$ cat src/rtl/mc_control_fsm.sv
// mc_control_fsm: multicycle MIPS main control FSM with retired-instruction counter and illegal-opcode trap
module mc_control_fsm #(
    parameter int STATE_W         = 4,
    parameter int CNT_W           = 32,
    parameter int TRAP_ON_ILLEGAL = 1
) (
    input  logic               clk,
    input  logic               rst_n,
    input  logic               run,
    input  logic [5:0]         opcode,
    input  logic               zero,
    output logic               mem_re,
    output logic               mem_we,
    output logic               iord,
    output logic               ir_write,
    output logic               pc_write,
    output logic [1:0]         pc_src,
    output logic               alu_src_a,
    output logic [1:0]         alu_src_b,
    output logic [1:0]         alu_op,
    output logic               reg_write,
    output logic               reg_dst,
    output logic               mem_to_reg,
    output logic               illegal_op,
    output logic               halted,
    output logic [STATE_W-1:0] state_o,
    output logic [CNT_W-1:0]   instr_count
);
    localparam logic [STATE_W-1:0] S_FETCH  = STATE_W'(0);
    localparam logic [STATE_W-1:0] S_DECODE = STATE_W'(1);
    localparam logic [STATE_W-1:0] S_MEMADR = STATE_W'(2);
    localparam logic [STATE_W-1:0] S_MEMRD  = STATE_W'(3);
    localparam logic [STATE_W-1:0] S_MEMWB  = STATE_W'(4);
    localparam logic [STATE_W-1:0] S_MEMWR  = STATE_W'(5);
    localparam logic [STATE_W-1:0] S_EXEC   = STATE_W'(6);
    localparam logic [STATE_W-1:0] S_ALUWB  = STATE_W'(7);
    localparam logic [STATE_W-1:0] S_BRANCH = STATE_W'(8);
    localparam logic [STATE_W-1:0] S_ADDIEX = STATE_W'(9);
    localparam logic [STATE_W-1:0] S_ADDIWB = STATE_W'(10);
    localparam logic [STATE_W-1:0] S_JUMP   = STATE_W'(11);
    localparam logic [STATE_W-1:0] S_HALT   = STATE_W'(12);

    localparam logic [5:0] OP_R    = 6'h00;
    localparam logic [5:0] OP_J    = 6'h02;
    localparam logic [5:0] OP_BEQ  = 6'h04;
    localparam logic [5:0] OP_ADDI = 6'h08;
    localparam logic [5:0] OP_LW   = 6'h23;
    localparam logic [5:0] OP_SW   = 6'h2B;

    logic [STATE_W-1:0] r_state;
    logic [STATE_W-1:0] w_next;
    logic               r_live;
    logic [CNT_W-1:0]   r_count;
    logic               w_illegal;
    logic               w_retire;
    logic               w_pc_wr_uncond;
    logic               w_branch;

    assign w_illegal = !(opcode == OP_LW || opcode == OP_SW || opcode == OP_R ||
                         opcode == OP_BEQ || opcode == OP_ADDI || opcode == OP_J);
    assign w_retire  = r_state == S_MEMWB || r_state == S_MEMWR || r_state == S_ALUWB ||
                       r_state == S_BRANCH || r_state == S_ADDIWB || r_state == S_JUMP;
    assign pc_write    = w_pc_wr_uncond | (w_branch & zero);
    assign state_o     = r_state;
    assign instr_count = r_count;

    // State register; r_live holds the FSM idle in FETCH for the first clock after reset release
    always_ff @(posedge clk or negedge rst_n) begin
        if (!rst_n) begin
            r_state <= S_FETCH;
            r_live  <= 1'b0;
        end else begin
            r_live  <= 1'b1;
            r_state <= r_live ? w_next : S_FETCH;
        end
    end

    // Retired-instruction counter, bumped on every completing state (all of which return to FETCH)
    always_ff @(posedge clk or negedge rst_n) begin
        if (!rst_n)
            r_count <= '0;
        else if (r_live && w_retire)
            r_count <= r_count + CNT_W'(1);
    end

    // Next-state decode
    always_comb begin
        w_next = r_state;
        case (r_state)
            S_FETCH:  w_next = run ? S_DECODE : S_FETCH;
            S_DECODE: begin
                case (opcode)
                    OP_LW, OP_SW: w_next = S_MEMADR;
                    OP_R:         w_next = S_EXEC;
                    OP_BEQ:       w_next = S_BRANCH;
                    OP_ADDI:      w_next = S_ADDIEX;
                    OP_J:         w_next = S_JUMP;
                    default:      w_next = (TRAP_ON_ILLEGAL != 0) ? S_HALT : S_FETCH;
                endcase
            end
            S_MEMADR: w_next = (opcode == OP_SW) ? S_MEMWR : S_MEMRD;
            S_MEMRD:  w_next = S_MEMWB;
            S_EXEC:   w_next = S_ALUWB;
            S_ADDIEX: w_next = S_ADDIWB;
            S_HALT:   w_next = S_HALT;
            default:  w_next = S_FETCH;
        endcase
    end

    // Moore output decode, everything held at zero until the FSM is live after reset
    always_comb begin
        mem_re         = 1'b0;
        mem_we         = 1'b0;
        iord           = 1'b0;
        ir_write       = 1'b0;
        pc_src         = 2'b00;
        alu_src_a      = 1'b0;
        alu_src_b      = 2'b00;
        alu_op         = 2'b00;
        reg_write      = 1'b0;
        reg_dst        = 1'b0;
        mem_to_reg     = 1'b0;
        illegal_op     = 1'b0;
        halted         = 1'b0;
        w_pc_wr_uncond = 1'b0;
        w_branch       = 1'b0;
        if (r_live) begin
            case (r_state)
                S_FETCH: begin
                    mem_re         = run;
                    ir_write       = run;
                    w_pc_wr_uncond = run;
                    alu_src_b      = run ? 2'b01 : 2'b00;
                end
                S_DECODE: begin
                    alu_src_b  = 2'b11;
                    illegal_op = w_illegal;
                end
                S_MEMADR, S_ADDIEX: begin
                    alu_src_a = 1'b1;
                    alu_src_b = 2'b10;
                end
                S_MEMRD: begin
                    mem_re = 1'b1;
                    iord   = 1'b1;
                end
                S_MEMWB: begin
                    reg_write  = 1'b1;
                    mem_to_reg = 1'b1;
                end
                S_MEMWR: begin
                    mem_we = 1'b1;
                    iord   = 1'b1;
                end
                S_EXEC: begin
                    alu_src_a = 1'b1;
                    alu_op    = 2'b10;
                end
                S_ALUWB: begin
                    reg_write = 1'b1;
                    reg_dst   = 1'b1;
                end
                S_BRANCH: begin
                    alu_src_a = 1'b1;
                    alu_op    = 2'b01;
                    w_branch  = 1'b1;
                    pc_src    = 2'b01;
                end
                S_ADDIWB: reg_write = 1'b1;
                S_JUMP: begin
                    w_pc_wr_uncond = 1'b1;
                    pc_src         = 2'b10;
                end
                S_HALT:  halted = 1'b1;
                default: ;
            endcase
        end
    end
endmodule
$ cat config.mk
export PLATFORM = ihp-sg13g2
export DESIGN_NAME = mc_control_fsm
export DESIGN_NICKNAME = d
export VERILOG_FILES = /design/src/rtl/mc_control_fsm.sv
export SDC_FILE = /design/constraint.sdc
export NUM_CORES = 1
export LEC_CHECK = 0
export BUFFER_PORTS_ARGS = -buffer_cell sg13g2_buf_2
export CAP_MARGIN = 40
export CORE_ASPECT_RATIO = 1.4
export CORE_UTILIZATION = 39
export DETAILED_ROUTE_END_ITERATION = 8
export SLEW_MARGIN = 10
export SYNTH_ARGS = -nofsm -noshare
export SYNTH_HDL_FRONTEND = slang
export SYNTH_SLANG_ARGS = --single-unit
$ cat constraint.sdc
create_clock -name clk -period 3.1 [get_ports clk]
set_input_delay 0.775 -clock clk [delete_from_list [all_inputs] [get_ports clk]]
set_output_delay 0.775 -clock clk [all_outputs]
set_load 0.01 [all_outputs]
==> results of run 1 <==
==> worst max-delay path: stages <==
cell and delay [ps]:
sg13g2_buf_2 70, sg13g2_nor4_1 280, sg13g2_a21oi_1 90, sg13g2_nor2_1 70
sg13g2_nor2_1 50, sg13g2_buf_2 90
==> cell usage in the layout, fill, tap and decap left out, drive strengths merged, types with 4 or more instances in the layout <==
cell type | synthesis | layout
nor2 | 23 | 23
inv | 9 | 12
nor2b | 4 | 4
xnor2 | 22 | 22
nand2 | 19 | 19
xor2 | 12 | 12
o21ai | 4 | 4
a21oi | 7 | 7
nand3 | 12 | 12
buf | 8 | 83
and2 | 4 | 4
nand4 | 11 | 11
dfrbpq | 37 | 37
nand2b | 9 | 9
nor4 | 6 | 6
nor3 | 14 | 14
and3 | 4 | 4
==> cells in the mapped netlist <==
| cell | count | area (µm²) |
|---|---|---|
| sg13g2_nor3_1 | 14 | 127.0 |
| sg13g2_nor4_1 | 2 | 21.77 |
| sg13g2_nor2_1 | 23 | 166.9 |
| sg13g2_inv_1 | 9 | 48.99 |
| sg13g2_xnor2_1 | 22 | 319.3 |
| sg13g2_tiehi | 1 | 7.258 |
| sg13g2_nand2b_2 | 1 | 14.52 |
| sg13g2_a21o_1 | 2 | 25.40 |
| sg13g2_nand2_1 | 19 | 137.9 |
| sg13g2_a22oi_1 | 2 | 21.70 |
| sg13g2_nand3b_1 | 2 | 25.40 |
| sg13g2_buf_1 | 5 | 36.29 |
| sg13g2_or2_1 | 1 | 9.072 |
| sg13g2_nor2b_2 | 2 | 25.40 |
| sg13g2_buf_4 | 2 | 29.03 |
| sg13g2_o21ai_1 | 4 | 36.29 |
| sg13g2_buf_8 | 1 | 23.59 |
| sg13g2_dfrbpq_1 | 37 | 1813 |
| sg13g2_nand4_1 | 11 | 119.8 |
| sg13g2_and2_1 | 4 | 36.29 |
| sg13g2_and4_1 | 2 | 29.03 |
| sg13g2_nor4_2 | 4 | 87.09 |
| sg13g2_nand2b_1 | 8 | 72.58 |
| sg13g2_nor2b_1 | 2 | 18.14 |
| sg13g2_or3_1 | 1 | 12.70 |
| sg13g2_a21oi_1 | 7 | 63.50 |
| sg13g2_xor2_1 | 12 | 174.2 |
| sg13g2_and3_1 | 4 | 50.80 |
| sg13g2_nand3_1 | 12 | 108.9 |
==> worst max-delay path by stage <==
stage | slack (ps) | endpoint | startpoint | depth (start not counted)
final | 900 | illegal_op | opcode[1] | 6
after floorplan | 1150 | illegal_op | opcode[1] | 4
after global placement | 960 | illegal_op | opcode[1] | 6
after CTS | 920 | illegal_op | opcode[1] | 6
after detailed placement | 920 | illegal_op | opcode[1] | 6
after global routing | 850 | illegal_op | opcode[1] | 6
==> layer usage <==
layer,vias up,global-route usage [%],share of wire (%)
Metal4,0,0.05566,1.5
Metal2,776,16.31,55
Metal3,29,8.525,44
Metal1,910,-,-
Metal5,-,0,0
==> state kept, by name (all words and copies together), names as in the netlist <==
| register | flops |
|---|---|
| state_o | 4 |
| instr_count | 32 |
| r_live | 1 |
==> stage by stage <==
stage          util, %  power (µW)
3_5_place_dp     47.20       794.0
4_1_cts          48.84        1011
5_1_grt          48.84        1045
2_1_floorplan        -       745.5
6_report         48.84        1000
3_3_place_gp     47.20       792.9
==> layout make-up <==
cell class                      count  area, µm²  area share (%)
Timing Repair Buffer               74      649.6           14.87
Clock inverter                      3      16.33          0.3738
Inverter                            9      48.99           1.121
Sequential cell                    37       1813           41.49
Multi-Input combinational cell    161       1704           38.99
Tie cell                            1      7.258          0.1661
Clock buffer                        9      130.6           2.990
==> power groups by stage <==
| stage | logic, µW | registers, µW | clock network [µW] |
|---|---|---|---|
| after CTS | 91.5 | 695 | 224 |
| after detailed placement | 91.3 | 703 | 0 |
| after global placement | 90.1 | 703 | 0 |
| after floorplan | 41.5 | 704 | 0 |
| after global routing | 101 | 698 | 246 |
| final | 89.6 | 694 | 216 |
==> kinds of logic after synthesis <==
group	count (synthesis)
buffers and inverters	17
AO/OA/AOI/OAI	15
XOR/XNOR	34
AND/OR/NAND/NOR	112
flip-flops	37
other	1
==> results summary, run 1 <==
The cell count of the worst reg-to-reg path came out at 8. The part of the power in the clock network came out at between 20% and 30%. Counting tap cells, the placed design contains a total of 282 instances. The minimum clock period after layout came out at around 2200 ps.

The first global-routing pass estimated 11,330 µm of wire. The clock root buffer master is sg13g2_buf_4. The total of max-cap violations came out at 0. For the pin with the worst max-slew slack, the measured transition is roughly 480 ps. Dividing the detail-routed via count by the number of cells gives ~6. The relative max-transition margin is 80.95%. The worst setup path is launched from a primary input. The number of buffers added by the clock tree synthesis step is 9. The antenna violation net count after detailed routing is 0. In this run the critical register-to-register path is launched from state_o[2]. The wire length reported by the detailed router is 7027 µm.

The net switching power figure is 173.4 µW. The simple logic cell fraction of the synthesized area came out at between 20 and 30%. The total power density per cell area is 228.9 mW/mm². In this run the mean area of a mapped cell was between 15 and 20 µm². The leftover overflow at the end of global routing came out at 0. The latest clock arrival within the worst-skew pair came out at 220 ps. Summing all non-filler instances in the final layout gives an area of between 0.004 and 0.005 mm². The upper clock frequency limit came out at 454.5 MHz. The final routed DRC violation total came out at 0.

The minimum setup slack in the final design came out at 900.0 ps. The pin count of the biggest net entering global routing came out at 9. The global placement routability congestion is 0.5474. Registers are responsible for 69.4% of the overall power. The distinct cell type count of the synthesized netlist is 29.

The number of non-filler instances in the completed layout is 294. The flow ran to the end, and the final reports show no timing, DRC or antenna violations. Of all nets on the critical path, the largest fanout is 3. The count of boundary I/O pins came out at 63. The number of pins with negative max-slew slack in the final report came out at 0. The final period utilization came out at 70.97%. The via count of the first global-routing pass is 1,746. The core area came out at 0.008945 mm². The critical path is of the in2out type.

The post-cts repair resize count is 0. The cell depth of the worst hold path is 1. After routing, the total negative slack on setup checks comes to 0 ps. The data arrival time of the worst path came out at 1430 ps. The endpoint of the most critical register-to-register path is instr_count[20]. The hold buffer count at cts is 0.

The average wire per cell in the routed design came out at around 24 µm. The Metal4 wirelength from detailed routing is 104 µm. The fraction of power spent switching nets is 17.34%.

The length of routed Metal3 wiring is 3080 µm. For this run, the number of Yosys warnings is 1. Summing every instance area after synthesis gives 0.003661 mm².

The share of cells above drive strength 1 is 26.53%. In this run the core area contains 29 standard-cell rows. The count of port buffers added during placement is 62. The number of setup buffers added after CTS is 0.

The clock-pin slew of the registers on the worst-case setup and hold paths came out at 40 ps. The horizontal die dimension is approximately 120 µm. The cell-internal power came out at 826.4 µW. The path class of the tightest hold or removal check is reg2reg. The level count of the clock H-tree came out at 3. The vertical die dimension came out at 149.6 µm. The leakage power came out at 0.3058 µW. The number of well taps is 0. The antenna diode count came out at 0. The initial standard-cell utilization of the core is 40.93%. The worst setup path is captured at an output pin. The required time of the critical path is 2320 ps. After Yosys synthesis, XOR and XNOR cells account for 13.48% of the synthesized area.

Synthesis inferred 37 register bits. The max-fanout violation count was 0. The number of antenna violations at the first check in global routing came out at 0. The number of nets produced by synthesis is 226. The share of the synthesized area in compound gates (AO/OA/AOI/OAI) came out at under 10%.

The number of nets in the final layout came out at 303. The part of the total power dissipated in combinational logic is 9.0%. By area, the combinational part of the netlist is dominated by simple AND/OR/NAND/NOR gates. The path with the worst hold slack has its endpoint at instr_count[31]. The signed area change from the synthesized netlist to the final layout is 19.33%. The final worst hold slack came out at approximately 280 ps.

For this block, wires on Metal2 add up to 3842 µm. The number of endpoints failing setup at the final stage came out at 0. The post-synthesis sequential area ratio is between 40% and 50%. OpenSTA, run right after detailed placement, puts the worst setup slack at 918.7 ps. The slack of the worst reg-to-reg path is 1380 ps. The number of instances in the synthesized netlist came out at 216.

The floorplan die area came out at 0.01749 mm². The placement-stage cell area is 0.004222 mm². The hold violation total from the final report came out at 0. The DRC violation total after the first TritonRoute iteration is 117.

TritonCTS built the clock tree. Setup repair after global routing left no endpoint under its margin. The startpoint identified for the worst hold timing path is instr_count[31]. The first detailed-routing pass ran for 4 iterations. The fill cell total of the finished layout is approximately 530. In the global route stage, overall resource usage came out at 5.938%. The highest ir drop seen on vdd is 2.697 mV. The via count is 1,715. For this design, the sink count on the clock tree is 37.

The mux share of post-synthesis cell area came out at 0%. The HPWL reported at the end of detailed placement is around 5600 µm. The clock tree skew after final layout is 6.048 ps.

The longest clock path from root to sink contains 2 buffers.
Note: power is estimated with default switching activity, not from simulation.
==> run 2: changes to the inputs <==
==> constraint.sdc (replaced) <==
create_clock -name clk -period 2.1 [get_ports clk]
set_input_delay 0.525 -clock clk [delete_from_list [all_inputs] [get_ports clk]]
set_output_delay 0.525 -clock clk [all_outputs]
set_load 0.01 [all_outputs]
==> results summary, run 2 (synthesis results as in run 1) <==
The run finished with clean final reports. The total power density per cell area came out at 336.5 mW/mm² (+47%). The first-pass iteration count of the detailed router came out at 4 (unchanged). The final routed DRC violation total came to 0 (unchanged). The required time of the critical path came out at 1570 ps (-750 ps). The global placement routability congestion came to 0.5656 (+3.3%). The transition at the pin with the smallest max-transition slack is 386.2 ps (-91.41 ps).

The number of well taps came out at 0 (unchanged). The latest clock arrival within the worst-skew pair came out at 220 ps (about the same). The global router's overall resource usage is 6.103% (+0.16 points). The critical path buffer and inverter count is 3 (+1). The antenna diode count is 0 (unchanged). The kind of capture point of the worst setup path is an output pin. The highest fanout seen on the critical path is 8 (+5). The clock net sink count came out at 37 (unchanged). The net switching power figure was 254.5 µW (+47%). The minimum clock period after layout is 1746 ps.

The part of the total power dissipated in combinational logic is 9.0% (about the same). The part of the power in the clock network came out at 21.5% (about the same). Setup repair after global routing left no endpoint under its margin.

The average wire per cell in the routed design came to 24.50 µm (+2.5%). The wire length reported by the detailed router came out at 7252 µm (+3.2%). The antenna violation net count after detailed routing is 0 (unchanged). The post-cts repair resize count is 0 (unchanged). The count of boundary I/O pins came out at 63 (unchanged).

The level count of the clock H-tree came out at 3 (unchanged). The number of buffers added by the clock tree synthesis step is 9 (unchanged). The floorplan die area is 0.01749 mm² (unchanged). The total negative setup slack was 0 ps (unchanged). The TritonCTS clock tree is done. The count of port buffers added during placement is 62 (unchanged). The clock root buffer master is sg13g2_buf_4. The leakage power is 0.2997 µW (-2.0%). Derived from the worst setup path, the maximum achievable clock frequency is 572.8 MHz. The vertical die dimension is 149.6 µm (unchanged). The number of pins with negative max-slew slack in the final report is 0 (unchanged). The number of placement rows came out at 29 (unchanged).

The Metal4 wirelength from detailed routing came to 112 µm (+7.7%). The hold buffer count at cts came out at 0 (unchanged). Leaving out fill and tap cells, the most frequent cell in the layout is sg13g2_buf_2. The fraction of power spent switching nets is 17.25% (-0.090 points). The clock-pin slew of the registers on the worst-case setup and hold paths came out at 40 ps (about the same).

The slowest stage of the critical path is the sg13g2_nand4_1 cell. The HPWL reported at the end of detailed placement is 5857 µm (+4.1%). The number of nets in the final layout came out at 305 (+0.66%).

The flip-flop count of the largest register, all copies and words added is 32 (unchanged). The data arrival time of the worst path came out at 1220 ps (-210 ps). The type of element launching the critical path is a flop. The cell-internal power is 1220 µW (+48%). The clock tree skew after final layout is 3.092 ps (-2.956 ps). The number of antenna violations at the first check in global routing came out at 0 (unchanged). The critical path's largest stage delay is 270 ps (about the same). The leftover overflow at the end of global routing came out at 0 (unchanged). The highest ir drop seen on vdd came out at 2.350 mV (-13%).

The hold violation total from the final report was 0 (unchanged). The max-fanout violation count is 0 (unchanged). The share of cells above drive strength 1 came out at 26.35% (-0.18 points). The relative max-transition margin is 84.60% (+3.6 points).

The final worst hold slack was 282.5 ps (+0.3560 ps). The total of max-cap violations is 0 (unchanged). The worst hold path belongs to the class reg2reg. The top cell types in the final layout, fill and taps aside, are 62 x sg13g2_buf_2, 37 x sg13g2_dfrbpq_1, 23 x sg13g2_nor2_1. The number of endpoints failing setup at the final stage is 0 (unchanged). The fraction of power consumed by sequential logic came out at 69.5% (about the same). The fill cell total of the finished layout is 552 (+4.0%).

The via count of the first global-routing pass is 1,784 (+2.2%). The core area came to 0.008945 mm² (unchanged). The horizontal die dimension is 116.9 µm (unchanged). The length of routed Metal3 wiring is 3190 µm (+3.6%). The first-pass GRT wire length is 11,660 µm (+2.9%). The maximum number of buffers from clock root to sink came out at 2 (unchanged).

The initial standard-cell utilization of the core is 40.93% (unchanged). The DRC violation total after the first TritonRoute iteration came out at 117 (unchanged). The via count came to 1,736 (+1.2%).

From synthesis to final layout, the design area changed by 19.72%. The worst setup path is of the reg2out kind. The pin count of the biggest net entering global routing came out at 9 (unchanged). The critical path goes through buf_1 > nor2_1 > nand4_1 > inv_1 > buf_2. The kind of cell with the highest combined delay along the critical path is simple AND/OR/NAND/NOR gates. The number of vias per cell is 5.865 (+0.54%). The number of setup buffers added after CTS is 0 (unchanged). Dividing the final minimum period by the clock period gives 83.14%. The sum of routed wire segments on Metal2 is 3949 µm (+2.8%).
run 2: changes by cell type in the layout (fill, tap and decap cells not counted), sizes merged:
cell and change:
buf +2
run 2: final cells by class:
cell class                      count  area, µm²  share of cell area [%]
Clock buffer                        9      130.6                   2.980
Clock inverter                      3      16.33                  0.3725
Multi-Input combinational cell    161       1704                   38.87
Tie cell                            1      7.258                  0.1656
Sequential cell                    37       1813                   41.35
Timing Repair Buffer               76      664.1                   15.15
Inverter                            9      48.99                   1.118
run 2: path summary, 6_finish.rpt:
path	cells after the start	end	slack, ps	from
max in group asynchronous	3	instr_count[24]	1140	rst_n
worst max register to register	7	instr_count[19]	560	state_o[3]
worst max-delay path	5	halted	350	state_o[1]
worst min-delay path	1	instr_count[31]	280	instr_count[31]
worst min register to register	1	instr_count[31]	280	instr_count[31]
min in group asynchronous	1	instr_count[28]	530	rst_n
run 2: layer usage:
layer   global-route usage [%]  vias up  share of wire (%)
Metal5                       0        -                  0
Metal2                   16.53      788                 54
Metal3                   8.970       25                 44
Metal1                       -      923                  -
Metal4                       0        0                1.5
run 2: worst reg2reg max path: cells and delay by family (launching register included):
| family | cells | stage delay [ps] |
|---|---|---|
| AO/OA/AOI/OAI | 1 | 150 |
| AND/OR/NAND/NOR | 3 | 580 |
| buffers and inverters | 2 | 380 |
| flip-flops | 1 | 210 |
| XOR/XNOR | 1 | 100 |
run 2: through the flow:
step | instances | setup slack (ps) | power [µW] | cell area (µm²) | utilization [%]
3_3_place_gp | 284 | 456.7 | 1172 | 4237 | 47.36
6_report | 296 | 354.1 | 1475 | 4384 | 49.01
5_1_grt | 296 | 191.7 | 1533 | 4384 | 49.01
2_1_floorplan | 216 | 647.9 | 1100 | 3661 | -
3_5_place_dp | 284 | 430.3 | 1172 | 4237 | 47.36
4_1_cts | 296 | 339.0 | 1489 | 4384 | 49.01
run 2: power groups by stage:
stage                     sequential (µW)  combinational [µW]  clock (µW)
after floorplan                      1040                61.2           0
after global placement               1040                 135           0
after detailed placement             1040                 135           0
after CTS                            1030                 136         328
after global routing                 1030                 148         357
final                                1020                 133         317
==> run 3: changes to the inputs <==
--- a/config.mk
+++ b/config.mk
@@ -10,6 +10,7 @@
 export CORE_ASPECT_RATIO = 1.4
 export CORE_UTILIZATION = 39
 export DETAILED_ROUTE_END_ITERATION = 8
+export PLACE_DENSITY = 0.65
 export SLEW_MARGIN = 10
 export SYNTH_ARGS = -nofsm -noshare
 export SYNTH_HDL_FRONTEND = slang
==> constraint.sdc (replaced) <==
create_clock -name clk -period 1.5 [get_ports clk]
set_input_delay 0.375 -clock clk [delete_from_list [all_inputs] [get_ports clk]]
set_output_delay 0.375 -clock clk [all_outputs]
set_load 0.01 [all_outputs]
==> results summary, run 3 (synthesis results as in run 1) <==
The run finished with clean final reports. The final worst hold slack was 277.8 ps (-4.679 ps). In the finished design, the share of the clock period the worst path needs comes to 94.13%.

The setup path with the least slack is of type reg2out. The total of max-cap violations is 0 (unchanged). The signed area change from the synthesized netlist to the final layout is 23.34%. The transition at the pin with the smallest max-transition slack came out at 251.5 ps (-134.7 ps). The tree is rooted in a sg13g2_buf_4. The global placement routability congestion came out at 0.5729 (+1.3%). The antenna diode count came to 0 (unchanged). The number of pins with negative max-slew slack in the final report is 0 (unchanged).

The sequential standard cell area is 0.001814 mm² (about the same). The global router's overall resource usage is 5.827% (-0.28 points). The wire length reported by the detailed router came to 7121 µm (-1.8%). The number of placement rows is 29 (unchanged). The core area came out at 0.008945 mm² (unchanged). The share of cells above drive strength 1 is 31.37% (+5.0 points). The first-pass iteration count of the detailed router came out at 4 (unchanged). The max-fanout violation count is 0 (unchanged).

The relative max-transition margin was 89.97% (+5.4 points). The highest ir drop seen on vdd came out at 3.639 mV (+55%). The final routed DRC violation total is 0 (unchanged). The first-pass GRT wire length is 11,150 µm (-4.4%). The pin count of the biggest net entering global routing is 9 (unchanged). The via count is 1,721 (-0.86%). The via count of the first global-routing pass came to 1,758 (-1.5%).

The flip-flop count of the largest register, all copies and words added came out at 32 (unchanged). The path class of the tightest hold or removal check is reg2reg. The latest clock arrival within the worst-skew pair came out at 230 ps (about the same). The count of port buffers added during placement came out at 62 (unchanged). The horizontal die dimension is 116.9 µm (unchanged). The most common cell after layout, fill and taps aside is sg13g2_buf_2. The number of buffers added by the clock tree synthesis step came out at 9 (unchanged). The total negative setup slack is 0 ps (unchanged). The floorplan die area came out at 0.01749 mm² (unchanged).

Setup repair after global routing could not meet its margin everywhere. The minimum clock period after layout is 1412 ps. The maximum number of buffers from clock root to sink is 2 (unchanged). The leakage power came to 0.2965 µW (-1.1%). The count of boundary I/O pins is 63 (unchanged). The leftover overflow at the end of global routing is 0 (unchanged). The number of vias per cell is 5.624 (-4.1%). The highest fanout seen on the critical path came to 6 (-2). The number of endpoints failing setup at the final stage was 0 (unchanged). The clock-pin slew of the registers on the worst-case setup and hold paths came out at 40 ps (about the same). The level count of the clock H-tree came out at 3 (unchanged). The number of well taps came out at 0 (unchanged).

The average wire per cell in the routed design came out at 23.27 µm (-5.0%). The total power density per cell area came out at 462.0 mW/mm² (+37%). TritonCTS built the clock tree. The data arrival time of the worst path came out at 1040 ps (-180 ps). The initial standard-cell utilization of the core came out at 40.93% (unchanged).

The upper clock frequency limit is between 700 and 800 MHz. The number of nets in the final layout is 315 (+3.3%). The area of the multi-input gates was 0.001742 mm² (+2.2%). The vertical die dimension came to 149.6 µm (unchanged). The clock tree skew after final layout came to 6.508 ps (+3.416 ps).

The library cells used most frequently in the layout, excluding fill and tap cells, are 68 x sg13g2_buf_2, 36 x sg13g2_dfrbpq_1, 22 x sg13g2_xnor2_1. The clock net sink count was 37 (unchanged). The type of element launching the critical path is a flop. The number of antenna violations at the first check in global routing came out at 0 (unchanged). The required time of the critical path came to 1120 ps (-450 ps). The DRC violation total after the first TritonRoute iteration is 64 (-45%). The HPWL reported at the end of detailed placement was 5699 µm (-2.7%). The kind of capture point of the worst setup path is an output pin. The antenna violation net count after detailed routing came out at 0 (unchanged). The hold violation total from the final report came out at 0 (unchanged). The fill cell total of the finished layout is 539 (-2.4%).
## run 3: changes by cell type in the layout (fill, tap and decap cells not counted), moves of 2 or more
cell,delta
sg13g2_nor2b_1,-2
sg13g2_nor2b_2,+2
sg13g2_nand2_2,+3
sg13g2_buf_1,+3
sg13g2_buf_2,+6
sg13g2_nor2_2,+2
sg13g2_nand2_1,-3
sg13g2_nor2_1,-2
## run 3: final timing paths
kind | start | endpoint | slack [ps] | depth (start not counted)
min reg2reg | instr_count[31] | instr_count[31] | 280 | 1
max | state_o[0] | halted | 90 | 6
max reg2reg | state_o[3] | instr_count[31] | 150 | 5
min in group asynchronous | rst_n | instr_count[30] | 380 | 1
max in group asynchronous | rst_n | state_o[2] | 800 | 2
min | instr_count[31] | instr_count[31] | 280 | 1
## run 3: layout make-up
type / instances / area share (%)
tie: 1 / 0.1607
clock inverter: 3 / 0.3616
clock buffer: 9 / 2.893
inverter: 9 / 1.125
multi-input combinational: 161 / 38.57
timing repair buffer: 86 / 16.71
sequential: 37 / 40.18
## run 3: metrics by stage
stage	utilization, %	power (µW)	std cells	worst slack, ps	cell area, µm²
CTS	49.74	2096	304	-24.24	4449
global route	50.49	2167	306	-17.90	4516
detailed placement	48.03	1645	292	144.7	4297
finish	50.49	2087	306	88.07	4516
floorplan	-	1541	216	296.1	3661
global placement	48.03	1642	292	144.0	4297
## run 3: layer usage
layer   wire [µm]  part of all wire, %  vias to the layer above  GRT usage [%]
Metal1          -                    -                      937              -
Metal2       3842                   54                      763          15.34
Metal3       3154                   44                       21          8.889
Metal4        124                  1.7                        0              0
Metal5          0                    0                        -              0
## run 3: critical path: stages, from the launching register on
cell,delay [ps]
sg13g2_dfrbpq_1,210
sg13g2_buf_2,130
sg13g2_nor2_2,100
sg13g2_buf_2,110
sg13g2_nand4_1,120
sg13g2_inv_1,60
sg13g2_buf_2,90
## run 3: power breakdown
group / internal [µW] / total (µW) / switching, µW
clock: 226 / 453 / 227
combinational: 90.8 / 198 / 107
sequential: 1400 / 1440 / 36.2
## run 3: repair_timing
item	CTS	global route
setup buffers	0	2
pin swaps	0	3
setup endpoints to repair	7	15
hold buffers	0	0
endpoints found under the hold margin	0	0
resized for setup	2	15
